[config.mk]
export PLATFORM = asap7
export DESIGN_NAME = fetch_stage
export DESIGN_NICKNAME = d
export VERILOG_FILES = /design/src/rtl/fetch_stage.sv
export SDC_FILE = /design/constraint.sdc
export NUM_CORES = 1
export LEC_CHECK = 0
export BUFFER_PORTS_ARGS = -buffer_cell BUFx2_ASAP7_75t_R
export CORE_ASPECT_RATIO = 1.1
export CORE_MARGIN = 0.5
export CORE_UTILIZATION = 50
export CORNER = BC
export DETAILED_ROUTE_END_ITERATION = 7
export GPL_TIMING_DRIVEN = 0
export PLACE_DENSITY = 0.87
export SETUP_SLACK_MARGIN = 20.0
export SLEW_MARGIN = 20
export SYNTH_ARGS = -nofsm -noshare
export SYNTH_HDL_FRONTEND = slang
export SYNTH_SLANG_ARGS = --single-unit
export TNS_END_PERCENT = 50
[constraint.sdc]
# times in ps, capacitances in fF
create_clock -name f_i_clk -period 220 [get_ports f_i_clk]
set_clock_uncertainty 15 [all_clocks]
set_input_delay 66 -clock f_i_clk [delete_from_list [all_inputs] [get_ports f_i_clk]]
set_output_delay 66 -clock f_i_clk [all_outputs]
set_load 2 [all_outputs]
[src/rtl/fetch_stage.sv]
// rtl/fetch_stage.sv - MIPS instruction-fetch stage: PC, single-outstanding imem requests, IF/ID register
// Optional FETCH_PERF_EN adds saturating fetch/flush counters.
module fetch_stage #(
  parameter int                  PC_WIDTH = 32,
  parameter int                  IWIDTH   = 32,
  parameter logic [PC_WIDTH-1:0] RESET_PC = '0
) (
  input  logic                f_i_clk,
  input  logic                f_i_rst_n,
  output logic                f_o_imem_req,
  output logic [PC_WIDTH-1:0] f_o_imem_addr,
  input  logic                f_i_imem_ack,
  input  logic                f_i_imem_rvalid,
  input  logic [IWIDTH-1:0]   f_i_imem_rdata,
  input  logic                f_i_stall,
  input  logic                f_i_redirect,
  input  logic [PC_WIDTH-1:0] f_i_redirect_pc,
  output logic [IWIDTH-1:0]   f_o_instr,
  output logic                f_o_ce,
  output logic [PC_WIDTH-1:0] f_o_pc_plus4
`ifdef FETCH_PERF_EN
  ,
  output logic [31:0]         f_o_fetch_cnt,
  output logic [31:0]         f_o_flush_cnt
`endif
);

  typedef enum logic [2:0] {S_IDLE, S_REQ, S_WAIT, S_HOLD, S_DROP} state_t;

  localparam logic [PC_WIDTH-1:0] PC_STEP    = PC_WIDTH'(4);
  localparam logic [PC_WIDTH-1:0] ALIGN_MASK = ~PC_WIDTH'(3);

  state_t                state_q, state_d;
  logic [PC_WIDTH-1:0]   pc_q, pc_d, pc_plus4_q, pc_plus4_d, pc_inc;
  logic [IWIDTH-1:0]     instr_q, instr_d, buf_q, buf_d, load_data;
  logic                  ce_q, ce_d, load;

  assign pc_inc = pc_q + PC_STEP;

  always_ff @(posedge f_i_clk or negedge f_i_rst_n) begin
    if (!f_i_rst_n) begin
      state_q    <= S_IDLE;
      pc_q       <= RESET_PC;
      pc_plus4_q <= '0;
      instr_q    <= '0;
      buf_q      <= '0;
      ce_q       <= 1'b0;
    end else begin
      state_q    <= state_d;
      pc_q       <= pc_d;
      pc_plus4_q <= pc_plus4_d;
      instr_q    <= instr_d;
      buf_q      <= buf_d;
      ce_q       <= ce_d;
    end
  end

  always_comb begin
    state_d    = state_q;
    pc_d       = pc_q;
    pc_plus4_d = pc_plus4_q;
    instr_d    = instr_q;
    buf_d      = buf_q;
    ce_d       = ce_q;
    load       = 1'b0;
    load_data  = f_i_imem_rdata;
    if (f_i_redirect) begin
      // Redirect wins over stall; any in-flight response becomes stale.
      pc_d    = f_i_redirect_pc & ALIGN_MASK;
      ce_d    = 1'b0;
      instr_d = '0;
      case (state_q)
        S_REQ:   state_d = f_i_imem_ack ? S_DROP : S_REQ;
        S_WAIT:  state_d = f_i_imem_rvalid ? S_REQ : S_DROP;
        S_DROP:  state_d = f_i_imem_rvalid ? S_REQ : S_DROP;
        default: state_d = S_REQ;
      endcase
    end else begin
      if (!f_i_stall) ce_d = 1'b0;
      case (state_q)
        S_IDLE: state_d = S_REQ;
        S_REQ:  if (f_i_imem_ack) state_d = S_WAIT;
        S_WAIT: begin
          if (f_i_imem_rvalid) begin
            if (!f_i_stall) begin
              load    = 1'b1;
              state_d = S_REQ;
            end else begin
              buf_d   = f_i_imem_rdata;
              state_d = S_HOLD;
            end
          end
        end
        S_HOLD: begin
          if (!f_i_stall) begin
            load      = 1'b1;
            load_data = buf_q;
            state_d   = S_REQ;
          end
        end
        S_DROP:  if (f_i_imem_rvalid) state_d = S_REQ;
        default: state_d = S_IDLE;
      endcase
      if (load) begin
        instr_d    = load_data;
        ce_d       = 1'b1;
        pc_plus4_d = pc_inc;
        pc_d       = pc_inc;
      end
    end
  end

  assign f_o_imem_req  = (state_q == S_REQ);
  assign f_o_imem_addr = pc_q;
  assign f_o_instr     = instr_q;
  assign f_o_ce        = ce_q;
  assign f_o_pc_plus4  = pc_plus4_q;

`ifdef FETCH_PERF_EN
  logic [31:0] fetch_cnt_q, flush_cnt_q;

  always_ff @(posedge f_i_clk or negedge f_i_rst_n) begin
    if (!f_i_rst_n) begin
      fetch_cnt_q <= '0;
      flush_cnt_q <= '0;
    end else begin
      if (load && (fetch_cnt_q != 32'hFFFF_FFFF)) fetch_cnt_q <= fetch_cnt_q + 32'd1;
      if (f_i_redirect && (flush_cnt_q != 32'hFFFF_FFFF)) flush_cnt_q <= flush_cnt_q + 32'd1;
    end
  end

  assign f_o_fetch_cnt = fetch_cnt_q;
  assign f_o_flush_cnt = flush_cnt_q;
`endif

endmodule
# ---- Word-level counts from Yosys, hierarchy flattened
# Index checks and enable logic that the tools add are counted.
dict set report word_totals {
  wordCells 46
  in_bits 70
  output_inout_bits 98
  reg_bits 132
}
dict set report classes {
  bitwise_logic 1
  add_sub_neg 1
  n_eq_ne 9
  reduce_logical 6
  mux 23
}
# operator count
set ops {}
lappend ops {{32-bit 2-to-1 mux} 6}
lappend ops {{32-bit by 3-bit adder with 32-bit output (second input constant)} 1}
lappend ops {{3-bit 2-to-1 mux} 7}
lappend ops {{3-bit case mux with 5 select lines} 1}
lappend ops {{3-bit != test (second input constant)} 3}
lappend ops {{3-bit by 2-bit equality test with 1-bit output (second input constant)} 2}
lappend ops {{1-bit 2-to-1 mux} 6}
lappend ops {{3-bit by 1-bit != test with 1-bit output (second input constant)} 2}
lappend ops {{3-bit case mux with 2 select lines} 1}
lappend ops {{4-bit AND reduction} 1}
lappend ops {{3-bit by 1-bit equality test with 1-bit output (second input constant)} 1}
lappend ops {{3-bit equality test (second input constant)} 1}
lappend ops {{3-bit logical NOT} 1}
lappend ops {{3-bit AND reduction} 1}
lappend ops {{2-bit 2-to-1 mux} 1}
lappend ops {{1-bit case mux with 2 select lines} 1}
lappend ops {{2-bit AND reduction} 1}
lappend ops {{2-bit nonzero test} 1}
lappend ops {{2-bit OR reduction} 1}
lappend ops {{1-bit NOT} 1}

# ---- Depth between registers and ports, before layout
# Gate-level depths: netlist of the first run.
dict set report depth {
  ltp_word 6
  mapped_depth 8
  depth_no_buf 5
}

# ---- Least setup slack after synthesis of the first run
# Ideal clock, no wire load.
dict set report synth_timing {
  path_type {register to register}
  start {register pc_q[2], in the netlist f_o_imem_addr[2]}
  end {register pc_q[30], in the netlist f_o_imem_addr[30]}
  synth_period_minus_slack_ps 250.8
  slack_ps -30.8
  n_path_buf 2
  arrival_ps 220.4
  setup_ps 15.4
  stages_incl_launch_ff 8
  required_ps 189.6
  path_cell_list {DFFASRHQNx1 BUFx6f OR5x1 BUFx6f OR5x1 OR5x1 XNOR2x2 OAI21x1}
}
dict set report synth_between {
  elab_chain_len 3
}
# element line
set synth_rtl {}
lappend synth_rtl {{start: declaration} 34} ;# logic [PC_WIDTH-1:0] pc_q, pc_d, pc_plus4_q, pc_plus4_d, pc_inc;
lappend synth_rtl {{start signal: assignment} 50} ;# pc_q <= pc_d;
lappend synth_rtl {{32-bit by 3-bit adder with 32-bit output} 38} ;# assign pc_inc = pc_q + PC_STEP;
lappend synth_rtl {{32-bit 2-to-1 mux} 104} ;# if (load) begin
lappend synth_rtl {{32-bit 2-to-1 mux} 67} ;# if (f_i_redirect) begin
# Every way passes these cells. The select of a mux whose other input is x is not followed.
# A chain may end at the register's enable or synchronous reset.

# ---- Worst setup path in the final report of the first run
dict set report layout_timing {
  start {register pc_q[2], in the netlist f_o_imem_addr[2]}
  end {register pc_q[24], in the netlist f_o_imem_addr[24]}
}
# The elaborated chain is that of the path after synthesis.

==> flow_metrics.env, run 1 <==
export IMPL_worst_path_max_fanout=6
export IMPL_ios=168
export IMPL_avgSynthCellArea_um2=0.147
export IMPL_seqPwrFrac_pct=35.6
export IMPL_dp_hpwl_um=1690
export IMPL_arrival_ps=296
export IMPL_num_rows=54
export IMPL_clock_latency_ps=62
export IMPL_endpoint="f_o_imem_addr[24]"
export IMPL_ys_ff_latch=128
export IMPL_p_clk_share_pct=25.4
export IMPL_die_h_um=15.9
export IMPL_postLayoutCellArea_um2=149
export IMPL_area_growth_pct=48.8
export IMPL_wl_m4_um=363
export IMPL_rsz0062_at_grt="yes"
export IMPL_worstReg2RegStart="f_o_imem_addr[2]"
export IMPL_initial_utilization_pct=51.1
export IMPL_clk_path_buf_depth=2
export IMPL_p_comb_share_pct=39.1
export IMPL_cts_htree_levels=4
export IMPL_crit_start="f_o_imem_addr[2]"
export IMPL_worstMarginPinSlew_ps=72.0
export IMPL_wl_per_cell_um=2.25
export IMPL_via_per_inst=7.08
export IMPL_period_share_pct=116
export IMPL_stdcell_count=1254
export IMPL_fmax_ghz=3.92
export IMPL_final_common_cell="BUFx3"
export IMPL_finalHoldViolCount=0
export IMPL_setup_violations=92
export IMPL_use_m4_pct=3.40
export IMPL_seq_area_frac_synth_pct=48.4
export IMPL_setup_ws_ps=-35.2
export IMPL_violations="negative setup slack"
export IMPL_synthSimpleGateAreaFrac_pct=17.1
export IMPL_cts_made_buffers=17
export IMPL_place_inst=1081
export IMPL_crit_type="reg -> reg"
export IMPL_die_w_um=14.5
export IMPL_m2_usage_pct=29.5
export IMPL_run_status="complete, but fails checks"
export IMPL_tns_ps=-1097
export IMPL_overflow=0
export IMPL_maxSlewHeadroom_pct=77.5
export IMPL_drtIter0Drc=235
export IMPL_reg2reg_depth=8
export IMPL_antenna_left=0
export IMPL_wl_m3_um=1500
export IMPL_grt_pass1_vias=7967
export IMPL_cp_end_kind="register"
export IMPL_placed_area_um2=123
export IMPL_grt_max_degree=47
export IMPL_wirelength_um=2830
export IMPL_synth_xor_area_share_pct=1.44
export IMPL_postSynthCellCount=680
export IMPL_ir_drop_v=0.00879
export IMPL_hp_class="in -> async"
export IMPL_synth_comb_area_leader="compound AO/OA/AOI/OAI gates"
export IMPL_place_port_buffers=160
export IMPL_drc=0
export IMPL_antenna_cells=0
export IMPL_clk_pin_slew_ps=12
export IMPL_grt_total_usage_pct=13.7
export IMPL_core_area_um2=196
export IMPL_drive_gt1_share_pct=46.4
export IMPL_rr_endpoint="f_o_imem_addr[24]"
export IMPL_min_period_ps=255
export IMPL_cts_tree="done"
export IMPL_syn_cell_area_um2=100
export IMPL_reg2reg_slack_ps=-35
export IMPL_required_ps=261
export IMPL_design_die_area_um2=230
export IMPL_final_cell_mix="BUFx3, DFFASRHQNx1, TIEHIx1"
export IMPL_root_buffer="BUFx4"
export IMPL_synth_cell_types=29
export IMPL_fin_nets=1203
export IMPL_p_int_uw=2490
export IMPL_yosys_warnings=1
export IMPL_firstDrtPassIters=5
export IMPL_drv_cap=0
export IMPL_grt_pass1_wl_um=4000
export IMPL_top_usage_layer="M3"
export IMPL_synth_fa_ha_area_share_pct=0
export IMPL_critPathLaunchType="register"
export IMPL_via_count=8876
export IMPL_swShare_pct=32.9
export IMPL_routabilityCongestion=0.563
export IMPL_synth_compound_area_share_pct=24.2
export IMPL_power_per_cell_area_mw_per_mm2=24900
export IMPL_power_switching_uw=1220
export IMPL_slew_viol_final=0
export IMPL_grt_util_m3_pct=30.0
export IMPL_numClockSinks=128
export IMPL_wl_m2_um=843
export IMPL_leakage_uw=0.0908
[flip-flops by register name, indices dropped and copies added, names as in the netlist]
| name | cells |
|---|---|
| buf_q | 32 |
| f_o_instr | 32 |
| f_o_imem_addr | 30 |
| f_o_ce | 1 |
| state_q | 3 |
| f_o_pc_plus4 | 30 |
[power by group through the flow]
stage	Sequential (µW)	Clock [µW]	Combinational, µW
finish	1320	941	1450
global route	1330	972	1500
CTS	1290	942	1300
detailed placement	1320	0	1050
global placement	1320	0	1030
floorplan	1300	0	758
[final cells by class]
type	instances	area [µm²]
sequential	128	48.5
fill	770	46.9
multi-input combinational	392	44.8
timing repair buffer	304	28.8
buffer	56	8.16
tie	132	5.77
inverter	102	4.90
clock buffer	21	4.13
tap	108	3.15
clock inverter	11	0.948
[worst min-delay path by stage]
stage,end,from,slack [ps]
2_1_floorplan,f_o_pc_plus4[18],f_o_pc_plus4[18],22
3_5_place_dp,f_o_pc_plus4[27],f_o_pc_plus4[27],23
3_3_place_gp,f_o_pc_plus4[21],f_o_pc_plus4[21],23
4_1_cts,f_o_imem_addr[23],f_i_redirect_pc[23],0.3
6_report,f_o_pc_plus4[5],f_i_rst_n,2
5_1_grt,f_o_imem_addr[15],f_i_redirect_pc[15],-0.4
[per-layer routing]
layer	part of all wire [%]	vias to the layer above
M1	-	3095
M2	30	4769
M3	53	860
M4	13	142
M5	3.8	6
M6	0.11	4
M7	0.18	-
[kinds of logic after synthesis]
group	after synthesis
other	2
flip-flops	128
XOR/XNOR	9
buffers and inverters	158
AO/OA/AOI/OAI	198
AND/OR/NAND/NOR	185
[Yosys cell counts, drive strengths merged]
cell | instances | area share (%)
DFFASRHQN | 128 | 48
INV | 102 | 4.4
AO21 | 69 | 6.0
BUF | 56 | 4.3
NOR2 | 54 | 4.7
OA211 | 45 | 5.2
NAND2 | 43 | 3.8
AOI211 | 37 | 6.5
OR4 | 19 | 1.9
OR3 | 16 | 1.4
AND2 | 15 | 1.3
AO221 | 14 | 2.0
OAI21 | 12 | 1.4
AND3 | 11 | 0.96
OR2 | 10 | 0.87
OR5 | 10 | 1.2
XNOR2 | 9 | 1.4
OA21 | 8 | 0.81
AOI221 | 6 | 1.2
NOR3 | 5 | 0.80
AOI22 | 3 | 0.44
AO22 | 2 | 0.26
AND4 | 1 | 0.10
AND5 | 1 | 0.12
AO31 | 1 | 0.23
AOI21 | 1 | 0.12
TIEHI | 1 | 0.044
TIELO | 1 | 0.044
[worst max-delay path: stages, from the launching register on]
cell and delay [ps]:
DFFASRHQNx1 43, BUFx6f 16, OR5x1 28, BUFx6f 16, OR4x1 31, BUFx6f 18
OR4x1 29, OA211x2 29, AO221x1 22
[what timing repair did]
| action | CTS | global route |
|---|---|---|
| setup buffers | 81 | 39 |
| pin swaps | 40 | 35 |
| hold buffers | 2 | 4 |
| cloned | 5 | 10 |
| resized for setup | 209 | 76 |
| hold endpoints to repair | 15 | 4 |
| endpoints found under the setup margin | 220 | 218 |
[through the flow]
| stage | hold WS (ps) | worst slack, ps | util [%] | power (µW) |
|---|---|---|---|---|
| 2_1_floorplan | 21.9 | -27.9 | - | 2060 |
| 3_3_place_gp | 23.1 | -39.9 | 62.3 | 2350 |
| 3_5_place_dp | 23.3 | -40.9 | 62.8 | 2370 |
| 4_1_cts | 0.288 | -29.3 | 72.0 | 3540 |
| 5_1_grt | -0.442 | -35.8 | 76.1 | 3800 |
| 6_report | 2.13 | -35.2 | 76.1 | 3710 |
(Power assumes the default switching activity.)
==> inputs of run 2 (changes only) <==
--- a/config.mk
+++ b/config.mk
@@ -11,7 +11,6 @@
 export CORE_UTILIZATION = 50
 export CORNER = BC
 export DETAILED_ROUTE_END_ITERATION = 7
-export GPL_TIMING_DRIVEN = 0
 export PLACE_DENSITY = 0.87
 export SETUP_SLACK_MARGIN = 20.0
 export SLEW_MARGIN = 20
==> flow_metrics.env, run 2 (synthesized netlist as in run 1, its figures left out) <==
export IMPL_run_status="complete, but fails checks"
export IMPL_violations="negative setup slack"
export IMPL_final_common_cell="BUFx3"
export IMPL_endpoint="f_o_imem_req"
export IMPL_setup_ws_ps=-23.6
export IMPL_drv_cap=0
export IMPL_maxSlewHeadroom_pct=69.6
export IMPL_design_die_area_um2=230
export IMPL_rr_endpoint="f_o_imem_addr[28]"
export IMPL_fin_nets=1195
export IMPL_overflow=0
export IMPL_reg2reg_slack_ps=-23
export IMPL_worstReg2RegStart="f_o_imem_addr[21]"
export IMPL_grt_total_usage_pct=13.3
export IMPL_min_period_ps=244
export IMPL_use_m4_pct=3.56
export IMPL_hp_class="in -> reg"
export IMPL_cpPeakStageDelay_ps=43
export IMPL_cts_htree_levels=4
export IMPL_worstMarginPinSlew_ps=97.2
export IMPL_grt_util_m3_pct=28.5
export IMPL_grt_pass1_wl_um=3910
export IMPL_antenna_cells=0
export IMPL_tns_ps=-632
export IMPL_wirelength_um=2660
export IMPL_numClockSinks=128
export IMPL_crit_path_top_delay_cell="DFFASRHQNx1"
export IMPL_arrival_ps=163
export IMPL_ios=168
export IMPL_cts_made_buffers=17
export IMPL_crit_start="state_q[0]"
export IMPL_grt_pass1_vias=8171
export IMPL_fmax_ghz=4.11
export IMPL_m2_usage_pct=28.8
export IMPL_die_w_um=14.5
export IMPL_path_common_cell="BUFx3"
export IMPL_dpl_worst_slack_ps=-19.0
export IMPL_cp_end_kind="primary output"
export IMPL_critPathLaunchType="register"
export IMPL_leakage_uw=0.0857
export IMPL_slew_viol_final=0
export IMPL_power_total_uw=3650
export IMPL_wl_per_cell_um=2.13
export IMPL_fin_hold_ws_ps=2.07
export IMPL_initial_utilization_pct=51.1
export IMPL_grt_max_degree=44
export IMPL_dp_hpwl_um=1680
export IMPL_num_rows=54
export IMPL_setup_violations=67
export IMPL_area_growth_pct=45.3
export IMPL_drtIter0Drc=216
export IMPL_finalHoldViolCount=0
export IMPL_clock_latency_ps=62
export IMPL_routabilityCongestion=0.549
export IMPL_rsz0062_at_grt="yes"
export IMPL_antenna_left=0
export IMPL_cts_tree="done"
export IMPL_crit_type="reg -> out"
export IMPL_top_usage_layer="M2"
export IMPL_die_h_um=15.9
export IMPL_clk_path_buf_depth=2
export IMPL_clk_pin_slew_ps=11
export IMPL_crit_chain="BUFx3 -> INVx3 -> AND3x1 -> BUFx3"
export IMPL_final_cell_mix="BUFx3, DFFASRHQNx1, TIEHIx1"
export IMPL_firstDrtPassIters=4
export IMPL_drc=0
export IMPL_via_count=8804
export IMPL_root_buffer="BUFx4"
export IMPL_period_share_pct=111
export IMPL_core_area_um2=196
export IMPL_required_ps=139
export IMPL_worst_path_max_fanout=5
export IMPL_drive_gt1_share_pct=45.5
export IMPL_via_per_inst=7.07
export IMPL_fillers=748
export IMPL_ir_drop_v=0.0110
export IMPL_power_per_cell_area_mw_per_mm2=25100
export IMPL_reg2reg_depth=6
export IMPL_place_port_buffers=161
run 2: cell types whose count changed in the layout (fill, tap and decap cells not counted), sizes merged:
cell	previous run	this run
INV	113	109
BUF	381	377
run 2: worst min-delay path by stage:
stage                        start                 to  depth (start not counted)
6_report       f_i_redirect_pc[27]  f_o_imem_addr[27]                          3
5_1_grt        f_i_redirect_pc[27]  f_o_imem_addr[27]                          3
4_1_cts        f_i_redirect_pc[23]  f_o_imem_addr[23]                          3
3_5_place_dp      f_o_pc_plus4[27]   f_o_pc_plus4[27]                          1
3_3_place_gp      f_o_pc_plus4[27]   f_o_pc_plus4[27]                          1
2_1_floorplan     f_o_pc_plus4[18]   f_o_pc_plus4[18]                          1
run 2: metal layers:
layer	up-vias	wire (µm)
M7	-	0
M6	0	0
M5	0	92
M4	144	356
M3	864	1410
M2	4719	796
M1	3077	-
run 2: stage by stage:
step	util, %	instance area, µm²	instances
2_1_floorplan	-	107	810
3_3_place_gp	64.8	127	1124
3_5_place_dp	64.8	127	1124
4_1_cts	71.9	141	1214
5_1_grt	74.3	146	1246
6_report	74.3	146	1246
run 2: worst max-delay path: cells and delay by family, from the launching register on:
kind	cells	cell delay, ps
buffers and inverters	3	40
DFF	1	43
and+or+nand+nor	1	18
run 2: area by class of cell:
| class | instances | area (µm²) | share of cell area, % |
|---|---|---|---|
| Clock buffer | 25 | 4.62 | 3.17 |
| Clock inverter | 7 | 0.583 | 0.400 |
| Inverter | 102 | 5.04 | 3.46 |
| Multi-Input combinational cell | 392 | 44.1 | 30.3 |
| Sequential cell | 128 | 48.5 | 33.3 |
| Tap cell | 108 | 3.15 | 2.16 |
| Tie cell | 132 | 5.77 | 3.96 |
| Timing Repair Buffer | 352 | 33.9 | 23.3 |
run 2: what timing repair did:
item,CTS,global route
hold endpoints to repair,11,0
hold buffers,1,0
setup buffers,57,26
gates cloned,0,6
endpoints found under the setup margin,179,216
pin swaps,52,50
gates resized for setup,165,31
run 2: power breakdown:
group	internal [µW]	leakage, µW	switching (µW)
Combinational	764	0.0664	637
Clock	590	0.00471	370
Sequential	1130	0.0146	161
==> inputs of run 3 (changes only) <==
--- a/config.mk
+++ b/config.mk
@@ -11,7 +11,7 @@
 export CORE_UTILIZATION = 50
 export CORNER = BC
 export DETAILED_ROUTE_END_ITERATION = 7
-export PLACE_DENSITY = 0.87
+export PLACE_DENSITY = 0.74
 export SETUP_SLACK_MARGIN = 20.0
 export SLEW_MARGIN = 20
 export SYNTH_ARGS = -nofsm -noshare
==> flow_metrics.env, run 3 (synthesized netlist as in run 1, its figures left out) <==
export IMPL_cp_end_kind="register"
export IMPL_reg2reg_slack_ps=-23
export IMPL_drive_gt1_share_pct=49.5
export IMPL_clock_latency_ps=62
export IMPL_clk_path_buf_depth=2
export IMPL_grt_pass1_vias=7853
export IMPL_grt_pass1_wl_um=3730
export IMPL_core_area_um2=196
export IMPL_min_period_ps=243
export IMPL_cts_tree="done"
export IMPL_worstMarginPinSlew_ps=121
export IMPL_antenna_left=0
export IMPL_wl_per_cell_um=1.95
export IMPL_setup_violations=96
export IMPL_final_common_cell="BUFx3"
export IMPL_rr_endpoint="f_o_pc_plus4[18]"
export IMPL_hold_end="f_o_imem_addr[15]"
export IMPL_root_buffer="BUFx4"
export IMPL_postLayoutCellArea_um2=149
export IMPL_design_die_area_um2=230
export IMPL_dp_hpwl_um=1670
export IMPL_setup_ws_ps=-22.7
export IMPL_final_cell_mix="BUFx3, DFFASRHQNx1, TIEHIx1"
export IMPL_fin_nets=1231
export IMPL_grt_max_degree=40
export IMPL_wirelength_um=2490
export IMPL_maxSlewHeadroom_pct=62.3
export IMPL_drtIter0Drc=225
export IMPL_drc=0
export IMPL_period_share_pct=110
export IMPL_reg2reg_depth=7
export IMPL_die_h_um=15.9
export IMPL_initial_utilization_pct=51.1
export IMPL_critPathLaunchType="register"
export IMPL_crit_type="reg -> reg"
export IMPL_timing_hold_worst_start="f_i_redirect_pc[15]"
export IMPL_worst_path_max_fanout=8
export IMPL_drv_cap=0
export IMPL_via_count=8479
export IMPL_place_inst=1124
export IMPL_fmax_ghz=4.12
export IMPL_via_per_inst=6.62
export IMPL_overflow=0
export IMPL_violations="negative setup slack"
export IMPL_slew_viol_final=0
export IMPL_final_core_util_pct=76.0
export IMPL_run_status="complete, but fails checks"
export IMPL_area_growth_pct=48.5
export IMPL_cts_made_buffers=17
export IMPL_hp_class="in -> reg"
export IMPL_place_port_buffers=161
export IMPL_die_w_um=14.5
export IMPL_arrival_ps=274
export IMPL_numClockSinks=128
export IMPL_stdcell_count=1281
export IMPL_clk_pin_slew_ps=11
export IMPL_cts_htree_levels=4
export IMPL_rsz0062_at_grt="yes"
export IMPL_firstDrtPassIters=4
export IMPL_num_rows=54
export IMPL_fin_hold_ws_ps=3.80
export IMPL_power_per_cell_area_mw_per_mm2=24500
export IMPL_grt_total_usage_pct=12.8
export IMPL_leakage_uw=0.0864
export IMPL_power_total_uw=3660
export IMPL_ir_drop_v=0.00840
export IMPL_ios=168
export IMPL_whs_path_depth=2
export IMPL_antenna_cells=0
export IMPL_finalHoldViolCount=0
export IMPL_placed_area_um2=127
export IMPL_worstReg2RegStart="f_o_imem_addr[4]"
export IMPL_routabilityCongestion=0.602
export IMPL_required_ps=251
run 3: changes by cell type in the layout (fill, tap and decap cells not counted), sizes merged:
cell     change
BUF         +29
CKINVDC      +3
INV          +3
run 3: metal layers:
layer	GRT usage, %	wire, µm	up-vias
M6	0	0	0
M5	4.04	88	0
M7	0	0	-
M1	-	-	3148
M4	3.47	288	119
M2	27.6	785	4596
M3	27.5	1330	616
run 3: repair_timing:
action,CTS,global route
cloned,0,3
pin swaps,41,62
hold endpoints to repair,6,32
setup endpoints to repair,180,204
hold buffers,3,32
resized for setup,145,58
setup buffers,57,31
run 3: layout make-up:
cell class / instances / area, µm²
clock inverters: 13 / 1.85
clock buffers: 18 / 3.60
flip-flops and latches: 128 / 48.5
inverters: 102 / 5.03
multi-input cells: 392 / 45.7
fillers: 904 / 47.1
repair buffers: 388 / 35.3
well taps: 108 / 3.15
tie cells: 132 / 5.77
run 3: worst max-delay path by stage:
stage | from | end | slack (ps) | cells past startpoint
after floorplan | f_o_imem_addr[2] | f_o_imem_addr[30] | -28 | 7
after global placement | f_o_imem_addr[6] | f_o_imem_addr[19] | -21 | 6
after detailed placement | f_o_imem_addr[6] | f_o_imem_addr[19] | -21 | 6
after CTS | state_q[0] | f_o_imem_req | -23 | 4
after global routing | state_q[0] | f_o_imem_req | -29 | 4
final | f_o_imem_addr[4] | f_o_pc_plus4[18] | -23 | 7
run 3: metrics by stage:
step	setup WS, ps	setup TNS [ps]
2_1_floorplan	-27.9	-423
3_3_place_gp	-20.8	-882
3_5_place_dp	-21.5	-929
4_1_cts	-22.9	-693
5_1_grt	-28.5	-1339
6_report	-22.7	-835
run 3: worst max-delay path, cell delays in order, from the launching register on:
cell	delay, ps
DFFASRHQNx1	44
OR5x1	45
BUFx3	21
OR3x2	28
BUFx6f	21
OA21x2	19
OR3x1	23
OAI21x1	7
run 3: report_power, final:
group          total (µW)  switching (µW)  internal, µW
clock                 912             412           500
combinational        1420             626           796
sequential           1320             191          1130
total                3660            1230          2430
